`config.mk`:
```
export PLATFORM = asap7
export DESIGN_NAME = display_scan_ctrl
export DESIGN_NICKNAME = d
export VERILOG_FILES = /design/src/rtl/display_scan_ctrl.sv
export SDC_FILE = /design/constraint.sdc
export NUM_CORES = 1
export LEC_CHECK = 0
export BUFFER_PORTS_ARGS = -buffer_cell BUFx2_ASAP7_75t_R
export CAP_MARGIN = 20
export CORE_UTILIZATION = 59
export CORNER = TC
export DETAILED_ROUTE_END_ITERATION = 6
export PLACE_DENSITY = 0.81
export SKIP_CTS_REPAIR_TIMING = 1
export SLEW_MARGIN = 20
export SYNTH_ARGS = -nofsm -noshare
export SYNTH_HDL_FRONTEND = slang
export SYNTH_SLANG_ARGS = --single-unit
```
`constraint.sdc`:
```
# times in ps, capacitances in fF
create_clock -name clk -period 370 [get_ports clk]
set_input_delay 92.5 -clock clk [delete_from_list [all_inputs] [get_ports clk]]
set_output_delay 92.5 -clock clk [all_outputs]
set_load 1 [all_outputs]
```
`src/rtl/display_scan_ctrl.sv`:
```
// display_scan_ctrl: time-multiplexing scan scheduler for an N-digit 7-segment display.
// Each digit slot starts with a short blanking gap and then shows the digit.
// New values come in through a ready/valid handshake and are committed only at frame boundaries.
// Optional feature: define LZ_SUPPRESS_EN to keep leading-zero digits dark.
module display_scan_ctrl #(
    parameter int unsigned CLK_HZ       = 25_000_000,
    parameter int unsigned REFRESH_HZ   = 1_000,
    parameter int unsigned N_DIGITS     = 4,
    parameter int unsigned BLANK_CYCLES = 250
) (
    input  logic                  clk,
    input  logic                  reset,
    input  logic                  load_valid,
    output logic                  load_ready,
    input  logic [4*N_DIGITS-1:0] load_data,
    output logic [3:0]            digit_code,
    output logic [N_DIGITS-1:0]   digit_en,
    output logic                  frame_done
);

    localparam int unsigned SLOT = CLK_HZ / REFRESH_HZ;
    localparam int unsigned CntW = $clog2(SLOT + 1);
    localparam int unsigned IdxW = (N_DIGITS > 1) ? $clog2(N_DIGITS) : 1;

    localparam logic [CntW-1:0] SlotLast  = CntW'(SLOT - 1);
    localparam logic [CntW-1:0] BlankLast = CntW'((BLANK_CYCLES == 0) ? 0 : BLANK_CYCLES - 1);
    localparam logic [IdxW-1:0] IdxLast   = IdxW'(N_DIGITS - 1);

    if (BLANK_CYCLES >= SLOT) begin : g_bad_blank
        $error("display_scan_ctrl: BLANK_CYCLES must be smaller than CLK_HZ/REFRESH_HZ");
    end
    if (N_DIGITS == 0 || N_DIGITS > 8) begin : g_bad_digits
        $error("display_scan_ctrl: N_DIGITS must be in 1..8");
    end

    typedef enum logic [0:0] {StBlank, StShow} state_e;

    state_e                state_q, state_d;
    logic [CntW-1:0]       cnt_q, cnt_d;
    logic [IdxW-1:0]       idx_q, idx_d;
    logic [4*N_DIGITS-1:0] active_q, active_d;
    logic [4*N_DIGITS-1:0] shadow_q, shadow_d;
    logic                  pending_q, pending_d;
    logic [N_DIGITS-1:0]   digit_en_q, digit_en_d;
    logic [3:0]            digit_code_q, digit_code_d;
    logic                  frame_done_q, frame_done_d;

    logic                  slot_end;
    logic                  wrap;
    logic                  commit;
    logic                  xfer;
    logic [N_DIGITS-1:0]   show_mask;

    // Slot sequencing: blank gap, then show, then advance to the next digit.
    always_comb begin
        state_d  = state_q;
        cnt_d    = cnt_q + 1'b1;
        idx_d    = idx_q;
        slot_end = 1'b0;
        wrap     = 1'b0;
        unique case (state_q)
            StBlank: begin
                if (BLANK_CYCLES == 0 || cnt_q == BlankLast) begin
                    state_d = StShow;
                end
            end
            StShow: begin
                if (cnt_q == SlotLast) begin
                    slot_end = 1'b1;
                    cnt_d    = '0;
                    // With no blanking gap the next slot starts directly in SHOW.
                    state_d  = (BLANK_CYCLES == 0) ? StShow : StBlank;
                    if (idx_q == IdxLast) begin
                        idx_d = '0;
                        wrap  = 1'b1;
                    end else begin
                        idx_d = idx_q + 1'b1;
                    end
                end
            end
            default: state_d = StBlank;
        endcase
    end

    // Handshake and frame-boundary commit; a commit can never coincide with a transfer.
    always_comb begin
        xfer      = load_valid && !pending_q;
        commit    = wrap && pending_q;
        active_d  = commit ? shadow_q : active_q;
        shadow_d  = xfer ? load_data : shadow_q;
        pending_d = pending_q;
        if (commit) begin
            pending_d = 1'b0;
        end else if (xfer) begin
            pending_d = 1'b1;
        end
    end

`ifdef LZ_SUPPRESS_EN
    // A digit is visible if it or any higher digit is non-zero; digit 0 is always visible.
    always_comb begin
        logic seen;
        seen      = 1'b0;
        show_mask = '0;
        for (int i = N_DIGITS - 1; i >= 0; i--) begin
            seen         = seen | (active_d[4*i +: 4] != 4'd0);
            show_mask[i] = seen || (i == 0);
        end
    end
`else
    assign show_mask = '1;
`endif

    // Registered outputs derived from the next state, so they line up with state_q.
    always_comb begin
        digit_en_d   = '0;
        digit_code_d = digit_code_q;
        frame_done_d = wrap;
        for (int i = 0; i < N_DIGITS; i++) begin
            digit_en_d[i] = (state_d == StShow) && (idx_d == IdxW'(i)) && show_mask[i];
        end
        // Code changes only at the slot boundary, using freshly committed data on a wrap.
        if (slot_end) begin
            digit_code_d = active_d[{idx_d, 2'b00} +: 4];
        end
    end

    // State and data registers.
    always_ff @(posedge clk or posedge reset) begin
        if (reset) begin
            state_q      <= StBlank;
            cnt_q        <= '0;
            idx_q        <= '0;
            active_q     <= '0;
            shadow_q     <= '0;
            pending_q    <= 1'b0;
            digit_en_q   <= '0;
            digit_code_q <= '0;
            frame_done_q <= 1'b0;
        end else begin
            state_q      <= state_d;
            cnt_q        <= cnt_d;
            idx_q        <= idx_d;
            active_q     <= active_d;
            shadow_q     <= shadow_d;
            pending_q    <= pending_d;
            digit_en_q   <= digit_en_d;
            digit_code_q <= digit_code_d;
            frame_done_q <= frame_done_d;
        end
    end

    assign load_ready = ~pending_q;
    assign digit_en   = digit_en_q;
    assign digit_code = digit_code_q;
    assign frame_done = frame_done_q;

endmodule

```
==> results of run 1 <==
worst reg2reg max path, stage delays in order, from the launching register on:
cell and delay [ps]:
DFFASRHQNx1 76, OR4x1 52, OR2x2 34, OR5x1 53, BUFx3 25, OR3x1 36
OR2x2 27, XOR2x2 32
sequential cells by signal, summed over array words and instances, names as in the netlist:
signal and count:
active_q 16, shadow_q 16, cnt_q 15, digit_code 4, digit_en 4, idx_q 2, frame_done 1, pending_q 1
state_q 1
routing by layer:
layer | GRT usage (%) | vias up | routed length [um]
M1 | - | 1054 | -
M2 | 18.1 | 1506 | 244
M3 | 16.8 | 156 | 363
M4 | 2.76 | 28 | 61
M5 | 3.75 | 0 | 26
M6 | 0 | 0 | 0
M7 | 0 | - | 0
cells by family (layout without fill, tap and decap cells):
family                 count (synthesis)  count (layout)  share of synthesized area, %
XOR/XNOR                               9               9                          3.40
buffers and inverters                 31              77                          4.02
flip-flops                            60              60                          53.6
AO/OA/AOI/OAI                         60              60                          16.2
other                                  1              60                         0.103
AND/OR/NAND/NOR                      104             104                          22.7
cell usage after synthesis:
library cell | number | area share [%]
TIEHIx1 | 1 | 0.10
OA22x2 | 1 | 0.34
AO32x1 | 1 | 0.27
OR5x1 | 5 | 1.4
OA21x2 | 23 | 5.5
OA211x2 | 2 | 0.55
AND4x1 | 1 | 0.24
AO21x1 | 2 | 0.41
OR2x2 | 5 | 1.0
OR3x1 | 14 | 2.9
NAND2x1 | 22 | 4.5
OA31x2 | 1 | 0.52
AO21x2 | 1 | 0.24
AND3x1 | 9 | 1.9
AND2x2 | 26 | 5.4
OAI22x1 | 1 | 0.34
BUFx2 | 12 | 2.1
XNOR2x2 | 1 | 0.38
NOR2x1 | 4 | 0.82
DFFASRHQNx1 | 60 | 54
AO221x1 | 2 | 0.69
AOI21x1 | 18 | 4.9
INVx1 | 19 | 2.0
AOI22x1 | 2 | 0.69
OAI21x1 | 6 | 1.6
NOR3x1 | 2 | 0.76
XOR2x2 | 8 | 3.0
OR4x1 | 16 | 3.8
final cells by class:
| cell class | instances | share of cell area (%) |
|---|---|---|
| sequential | 60 | 44.6 |
| multi-input combinational | 173 | 35.2 |
| timing repair buffer | 43 | 6.70 |
| tie | 60 | 5.15 |
| tap | 62 | 3.55 |
| clock buffer | 15 | 3.06 |
| inverter | 19 | 1.66 |
worst min path at each step:
| stage | startpoint | end | slack, ps |
|---|---|---|---|
| 2_1_floorplan | digit_code[0] | digit_code[0] | 55 |
| 3_3_place_gp | shadow_q[11] | active_q[11] | 60 |
| 3_5_place_dp | shadow_q[8] | active_q[8] | 59 |
| 4_1_cts | load_data[15] | shadow_q[15] | 47 |
| 5_1_grt | load_data[5] | shadow_q[5] | 40 |
| 6_report | load_data[15] | shadow_q[15] | 49 |
power groups by stage:
stage          Clock (mW)  Sequential [mW]  Combinational, mW
2_1_floorplan           0            0.141             0.0187
3_3_place_gp            0            0.142             0.0233
3_5_place_dp            0            0.142             0.0236
4_1_cts             0.135            0.138             0.0237
5_1_grt             0.142            0.138             0.0254
6_report            0.133            0.138             0.0239
==> results.json, run 1 <==
{
  "ys_ff_latch": 60,
  "rr_worst_depth": 7,
  "dieArea_um2": 110,
  "ys_types": 28,
  "hold_class": "in -> reg",
  "die_y_um": 10.5,
  "drt_iter0_markers": 36,
  "critPathMaxStageDelay_ps": 76,
  "arrival_ps": 396,
  "antenna_left": 0,
  "drc": 0,
  "design_area_um2": 50.9,
  "setup.worst_path.class": "reg -> reg",
  "dp_hpwl_um": 523,
  "slew_viol_final": 0,
  "clk_latency_ps": 61,
  "multi_input_area_um2": 17.9,
  "crit_family": "simple AND/OR/NAND/NOR gates",
  "p_per_area_nw_per_um2": 5790,
  "fp-row-count": 31,
  "vias": 2744,
  "wirelength_um": 696,
  "finalHoldViolCount": 0,
  "layout.cells.non_filler": 432,
  "hold_ws_ps": 49.2,
  "drive_above_1_share_pct": 34.3,
  "p_leak_nw": 38.4,
  "post-place-ws_ps": 24.9,
  "seqCellArea_um2": 22.7,
  "wl_per_cell_um": 1.61,
  "ir_drop_mv": 1.67,
  "setup_slack_ps": 17.9,
  "slowest_stage": "DFFASRHQNx1",
  "p_int_mw": 0.213,
  "io_pins": 29,
  "die_x_um": 10.5,
  "startpoint_type": "register",
  "max_freq_ghz": 2.84,
  "setup-tns-final_ps": 0,
  "max_cap_violations": 0,
  "cts_buffer_depth": 2,
  "grt_pass1_vias": 2534,
  "cts_sinks": 60,
  "initial_core_util_pct": 60.2,
  "r2r-start": "cnt_q[2]",
  "p_sw_share_pct": 27.8,
  "syn_area_um2": 42.4,
  "required_ps": 414,
  "cts_root_buf": "BUFx2",
  "whs_path_depth": 2,
  "grt_setup_unrepaired": "false",
  "clock_skew_ps": 5.64,
  "grt_max_degree": 33,
  "fin_crit_sh_pct": 95.2,
  "cp_num_buf_inv": 1,
  "postSynthAreaPerCell_um2": 0.160,
  "nets": 385,
  "portBuffers": 28,
  "rrSetupSlack_ps": 18,
  "crit_start": "cnt_q[2]",
  "clkSlewWorstSetupHoldPaths_ps": 29,
  "crit_cells": 7,
  "cpMostUsedCell": "OR2x2",
  "relSlewSlack_pct": 55.0,
  "overflow": 0,
  "h-tree-depth": 3,
  "core-area_um2": 70.5,
  "power.switching_mw": 0.0822,
  "placedCellCount": 417,
  "cp-endpoint": "cnt_q[12]",
  "fillCellCount": 373,
  "grt_pass1_wl_mm": 1.18,
  "min_period_ps": 352,
  "ys_seq_area_share_pct": 53.6,
  "cts_inserted_buffers": 9,
  "diodes": 0,
  "area_delta_synth_final_pct": 20.0,
  "tightestPinTransition_ps": 144,
  "r2r-end": "cnt_q[12]",
  "crit_chain": "OR4x1 > OR2x2 > OR5x1 > BUFx3 > OR3x1 > OR2x2 > XOR2x2",
  "cts_tree": "built",
  "worst_setup_path_end_kind": "register",
  "setup_viol": 0,
  "place_area_um2": 49.4,
  "drt_pre_antenna_iters": 3,
  "combPwrFrac_pct": 8.1,
  "fin_util_pct": 72.2,
  "clockPowerShare_pct": 45.2,
  "path_max_fanout": 4,
  "status": "finished clean",
  "total_power_mw": 0.295,
  "p_seq_share_pct": 46.7,
  "syn_inst": 265,
  "mostFrequentLayoutCells": "DFFASRHQNx1 (60), TIEHIx1 (60), BUFx2 (39), AND2x2 (26), OA21x2 (23)",
  "via_per_inst": 6.35,
  "yosysWarnings": 1,
  "routabilityCongestion": 0.550,
  "grt_usage_pct": 8.40
}
Power figures use the tool's default switching activity.
==> run 2: changes to the inputs <==
- CORE_ASPECT_RATIO: unset -> 0.75
==> run 2 against run 1 <==
Effect of this change: clock skew rose by 0.63 ps; highest routed layer unchanged; non-clock buffer count is 4 higher; via count rose by 3.1%; sequential power barely moved; worst setup slack got worse by 6.6 ps; maximum frequency shrank 1.8%; clock-buffer cell count fell by 3; register-to-register slack worse by 7 ps; design area decreased by 0.26%; combinational power hardly changed; clock power shrank 9%.
==> results.json, run 2 (synthesis results as in run 1) <==
{
  "fp-row-count": 26,
  "drc": 0,
  "grt_pass1_wl_mm": 1.18,
  "clkSlewWorstSetupHoldPaths_ps": 31,
  "die_x_um": 11.8,
  "overflow": 0,
  "fillCellCount": 364,
  "wl_per_cell_um": 1.68,
  "top_usage_layer": "M2",
  "area_delta_synth_final_pct": 19.7,
  "cts_tree": "built",
  "setup-tns-final_ps": 0,
  "routabilityCongestion": 0.562,
  "cts_sinks": 60,
  "use_m4_pct": 3.17,
  "nets": 389,
  "setup.worst_path.class": "reg -> reg",
  "top_regs": "active_q x16, shadow_q x16, cnt_q x15",
  "grt_use_m3_pct": 14.5,
  "via_per_inst": 6.64,
  "whs_path_depth": 2,
  "tightestPinTransition_ps": 135,
  "hold_class": "in -> reg",
  "post-place-ws_ps": 15.7,
  "crit_chain": "OR4x1 > OR2x2 > OR5x1 > BUFx3 > OR3x1 > OR2x2 > XOR2x2",
  "grt_pass1_vias": 2554,
  "mostFrequentLayoutCells": "DFFASRHQNx1 (60), TIEHIx1 (60), BUFx2 (38), AND2x2 (26), OA21x2 (23)",
  "diodes": 0,
  "setup_viol": 0,
  "cpMostUsedCell": "OR2x2",
  "worst_setup_path_end_kind": "register",
  "min_period_ps": 359,
  "rrSetupSlack_ps": 11,
  "p_per_area_nw_per_um2": 5570,
  "core-area_um2": 68.2,
  "hold_end": "shadow_q[10]",
  "portBuffers": 28,
  "slew_viol_final": 0,
  "die_y_um": 9.35,
  "status": "finished clean",
  "p_leak_nw": 38.9,
  "hold_ws_ps": 48.1,
  "r2r-end": "cnt_q[12]",
  "slowest_stage": "DFFASRHQNx1",
  "grtUsagem2_pct": 21.5,
  "path_max_fanout": 4,
  "cts_buffer_depth": 2,
  "clk_latency_ps": 62,
  "cts_root_buf": "BUFx2",
  "initial_core_util_pct": 62.2,
  "worstHoldStart": "load_data[10]",
  "rr_worst_depth": 7,
  "arrival_ps": 404,
  "seqCellArea_um2": 22.7,
  "multi_input_area_um2": 17.9,
  "fin_crit_sh_pct": 97.0,
  "ir_drop_mv": 2.33,
  "max_cap_violations": 0,
  "drt_pre_antenna_iters": 3,
  "wirelength_um": 714,
  "grt_max_degree": 32,
  "cts_inserted_buffers": 9,
  "relSlewSlack_pct": 57.8,
  "grt_usage_pct": 8.43,
  "drive_above_1_share_pct": 35.0,
  "grt_setup_unrepaired": "false",
  "finalHoldViolCount": 0,
  "dieArea_um2": 110,
  "required_ps": 415,
  "startpoint_type": "register",
  "h-tree-depth": 3,
  "critPathMaxStageDelay_ps": 79,
  "io_pins": 29,
  "antenna_left": 0,
  "r2r-start": "cnt_q[2]",
  "max_freq_ghz": 2.79,
  "setup_slack_ps": 11.3,
  "dp_hpwl_um": 537,
  "drt_iter0_markers": 84,
  "vias": 2828,
  "clock_skew_ps": 6.27
}
## run 2: cell count changes in the layout (fill, tap and decap cells not counted)
cell,before,now
INVx3,0,2
BUFx3,14,18
INVx4,0,1
BUFx2,39,38
BUFx8,2,0
## run 2: critical path, delay by kind of cell, from the launching register on
| kind | cells | cell delay [ps] |
|---|---|---|
| buffers and inverters | 1 | 27 |
| XOR/XNOR | 1 | 32 |
| flip-flops | 1 | 79 |
| AND/OR/NAND/NOR | 5 | 204 |
## run 2: worst max-delay path by stage
stage | startpoint | endpoint | slack, ps
floorplan | cnt_q[0] | cnt_q[13] | 19
detailed placement | cnt_q[1] | cnt_q[12] | 16
global placement | cnt_q[1] | cnt_q[12] | 20
global route | cnt_q[0] | cnt_q[12] | 0.3
CTS | cnt_q[1] | cnt_q[12] | 9
finish | cnt_q[2] | cnt_q[12] | 11
## run 2: per-layer routing
metal  wire length (um)  share of wire [%]
M7                    0                  0
M6                    0                  0
M5                   19                2.7
M4                   87                 12
M3                  328                 46
M2                  279                 39
## run 2: metrics by stage
step	instances	total power [mW]	util, %	cell area (um^2)
finish	426	0.283	74.5	50.8
global route	426	0.292	74.5	50.8
CTS	424	0.284	74.2	50.6
detailed placement	409	0.166	72.2	49.3
global placement	409	0.166	72.2	49.3
floorplan	324	0.160	-	45.0
## run 2: layout make-up
class / count / area share [%]
multi-input combinational: 173 / 35.3
tie: 60 / 5.16
timing repair buffer: 47 / 7.40
clock inverter: 3 / 0.459
sequential: 60 / 44.8
inverter: 19 / 1.66
tap: 52 / 2.98
clock buffer: 12 / 2.24
## run 2: power breakdown
part	internal (mW)	switching [mW]	total, mW
sequential	0.132	0.00631	0.138
combinational	0.0114	0.0124	0.0239
clock	0.0528	0.0686	0.121
total	0.196	0.0874	0.283
==> run 3: changes to the inputs <==
- RECOVER_POWER: unset -> 25
==> run 3 against run 2 <==
Effect of this change: worst hold slack did not move; first-iteration DRC count did not move; die area did not move; design area barely moved; sequential power barely moved; maximum frequency did not move; combinational power barely moved; critical endpoint unchanged; highest routed layer unchanged.
==> results.json, run 3 (synthesis results as in run 1) <==
{
  "overflow": 0,
  "worst_setup_path_end_kind": "register",
  "cts_tree": "built",
  "dieArea_um2": 110,
  "drc": 0,
  "wl_per_cell_um": 1.68,
  "p_leak_nw": 38.9,
  "fp-row-count": 26,
  "routabilityCongestion": 0.562,
  "power.switching_mw": 0.0873,
  "core-area_um2": 68.2,
  "h-tree-depth": 3,
  "tightestPinTransition_ps": 259,
  "startpoint_type": "register",
  "grt_usage_pct": 8.43,
  "setup-tns-final_ps": 0,
  "setup_viol": 0,
  "critPathMaxStageDelay_ps": 79,
  "die_y_um": 9.35,
  "nets": 389,
  "grt_pass1_wl_mm": 1.18,
  "clk_latency_ps": 62,
  "die_x_um": 11.8,
  "status": "finished clean",
  "cts_sinks": 60,
  "relSlewSlack_pct": 19.1,
  "p_seq_share_pct": 48.7,
  "setup.worst_path.class": "reg -> reg",
  "wl_m2_um": 279,
  "min_period_ps": 359,
  "cp_num_buf_inv": 1,
  "drive_above_1_share_pct": 34.8,
  "slew_viol_final": 0,
  "area_delta_synth_final_pct": 19.7,
  "grt_setup_unrepaired": "false",
  "finalHoldViolCount": 0,
  "p_int_mw": 0.196,
  "path_max_fanout": 4,
  "initial_core_util_pct": 62.2,
  "mostFrequentLayoutCells": "DFFASRHQNx1 (60), TIEHIx1 (60), BUFx2 (38), AND2x2 (26), OA21x2 (23)",
  "hold_ws_ps": 48.1,
  "required_ps": 415,
  "cts_buffer_depth": 2,
  "layout.cells.non_filler": 426,
  "clockPowerShare_pct": 42.9,
  "drt_pre_antenna_iters": 3,
  "combPwrFrac_pct": 8.4,
  "dp_hpwl_um": 537,
  "cts_root_buf": "BUFx2",
  "top_regs": "active_q x16, shadow_q x16, cnt_q x15",
  "cts_inserted_buffers": 9,
  "placedCellCount": 409,
  "grt_pass1_vias": 2554,
  "slowest_stage": "DFFASRHQNx1",
  "diodes": 0,
  "fin_util_pct": 74.4,
  "ir_drop_mv": 2.33,
  "fillCellCount": 363,
  "total_power_mw": 0.283,
  "dr_wl_m4_um": 87,
  "vias": 2828,
  "clock_skew_ps": 6.27,
  "crit_chain": "OR4x1 > OR2x2 > OR5x1 > BUFx3 > OR3x1 > OR2x2 > XOR2x2",
  "cpMostUsedCell": "OR2x2",
  "io_pins": 29,
  "max_cap_violations": 0,
  "p_per_area_nw_per_um2": 5570,
  "hold_class": "in -> reg",
  "drt_iter0_markers": 84,
  "max_freq_ghz": 2.79,
  "fin_crit_sh_pct": 97.0,
  "wirelength_um": 714,
  "crit_family": "simple AND/OR/NAND/NOR gates",
  "grt_max_degree": 32,
  "antenna_left": 0,
  "portBuffers": 28,
  "p_sw_share_pct": 30.8,
  "m3_wirelength_um": 328,
  "arrival_ps": 404,
  "clkSlewWorstSetupHoldPaths_ps": 31,
  "via_per_inst": 6.64
}
[run 3: cell types whose count changed in the layout (fill, tap and decap cells not counted)]
cell	change
INVx1	+1
INVx2	-1
[run 3: per-stage QoR]
stage	worst slack, ps	area, um^2
floorplan	18.6	45.0
global placement	20.2	49.3
detailed placement	15.7	49.3
CTS	9.05	50.6
global route	0.294	50.8
finish	11.3	50.8
[run 3: per-layer routing]
layer  share of wire, %  track usage [%]  vias to the layer above
M1                    -                -                     1062
M2                   39             21.5                     1555
M3                   46             14.5                      191
M4                   12             3.17                       20
M5                  2.7             2.78                        0
M6                    0                0                        0
M7                    0                0                        -
[run 3: power groups by stage]
stage               combinational (mW)  sequential [mW]  clock (mW)
floorplan                       0.0187            0.141           0
global placement                0.0235            0.142           0
detailed placement              0.0237            0.142           0
CTS                             0.0237            0.138       0.123
global route                    0.0254            0.138       0.129
finish                          0.0239            0.138       0.121
[run 3: path summary, 6_finish.rpt]
check | startpoint | to | slack, ps | cells past startpoint
setup / recovery | cnt_q[2] | cnt_q[12] | 11 | 7
hold / removal | load_data[10] | shadow_q[10] | 48 | 2
setup reg to reg | cnt_q[2] | cnt_q[12] | 11 | 7
hold reg to reg | shadow_q[9] | active_q[9] | 53 | 1
max in group asynchronous | reset | shadow_q[9] | 162 | 3
min in group asynchronous | reset | cnt_q[2] | 91 | 2
[run 3: area by class of cell]
class	count	area, um^2	share of cell area [%]
Clock inverter	3	0.233	0.459
Inverter	19	0.831	1.64
Sequential cell	60	22.7	44.8
Clock buffer	12	1.14	2.24
Timing Repair Buffer	47	3.76	7.41
Multi-Input combinational cell	173	17.9	35.3
Tie cell	60	2.62	5.17
Tap cell	52	1.52	2.99
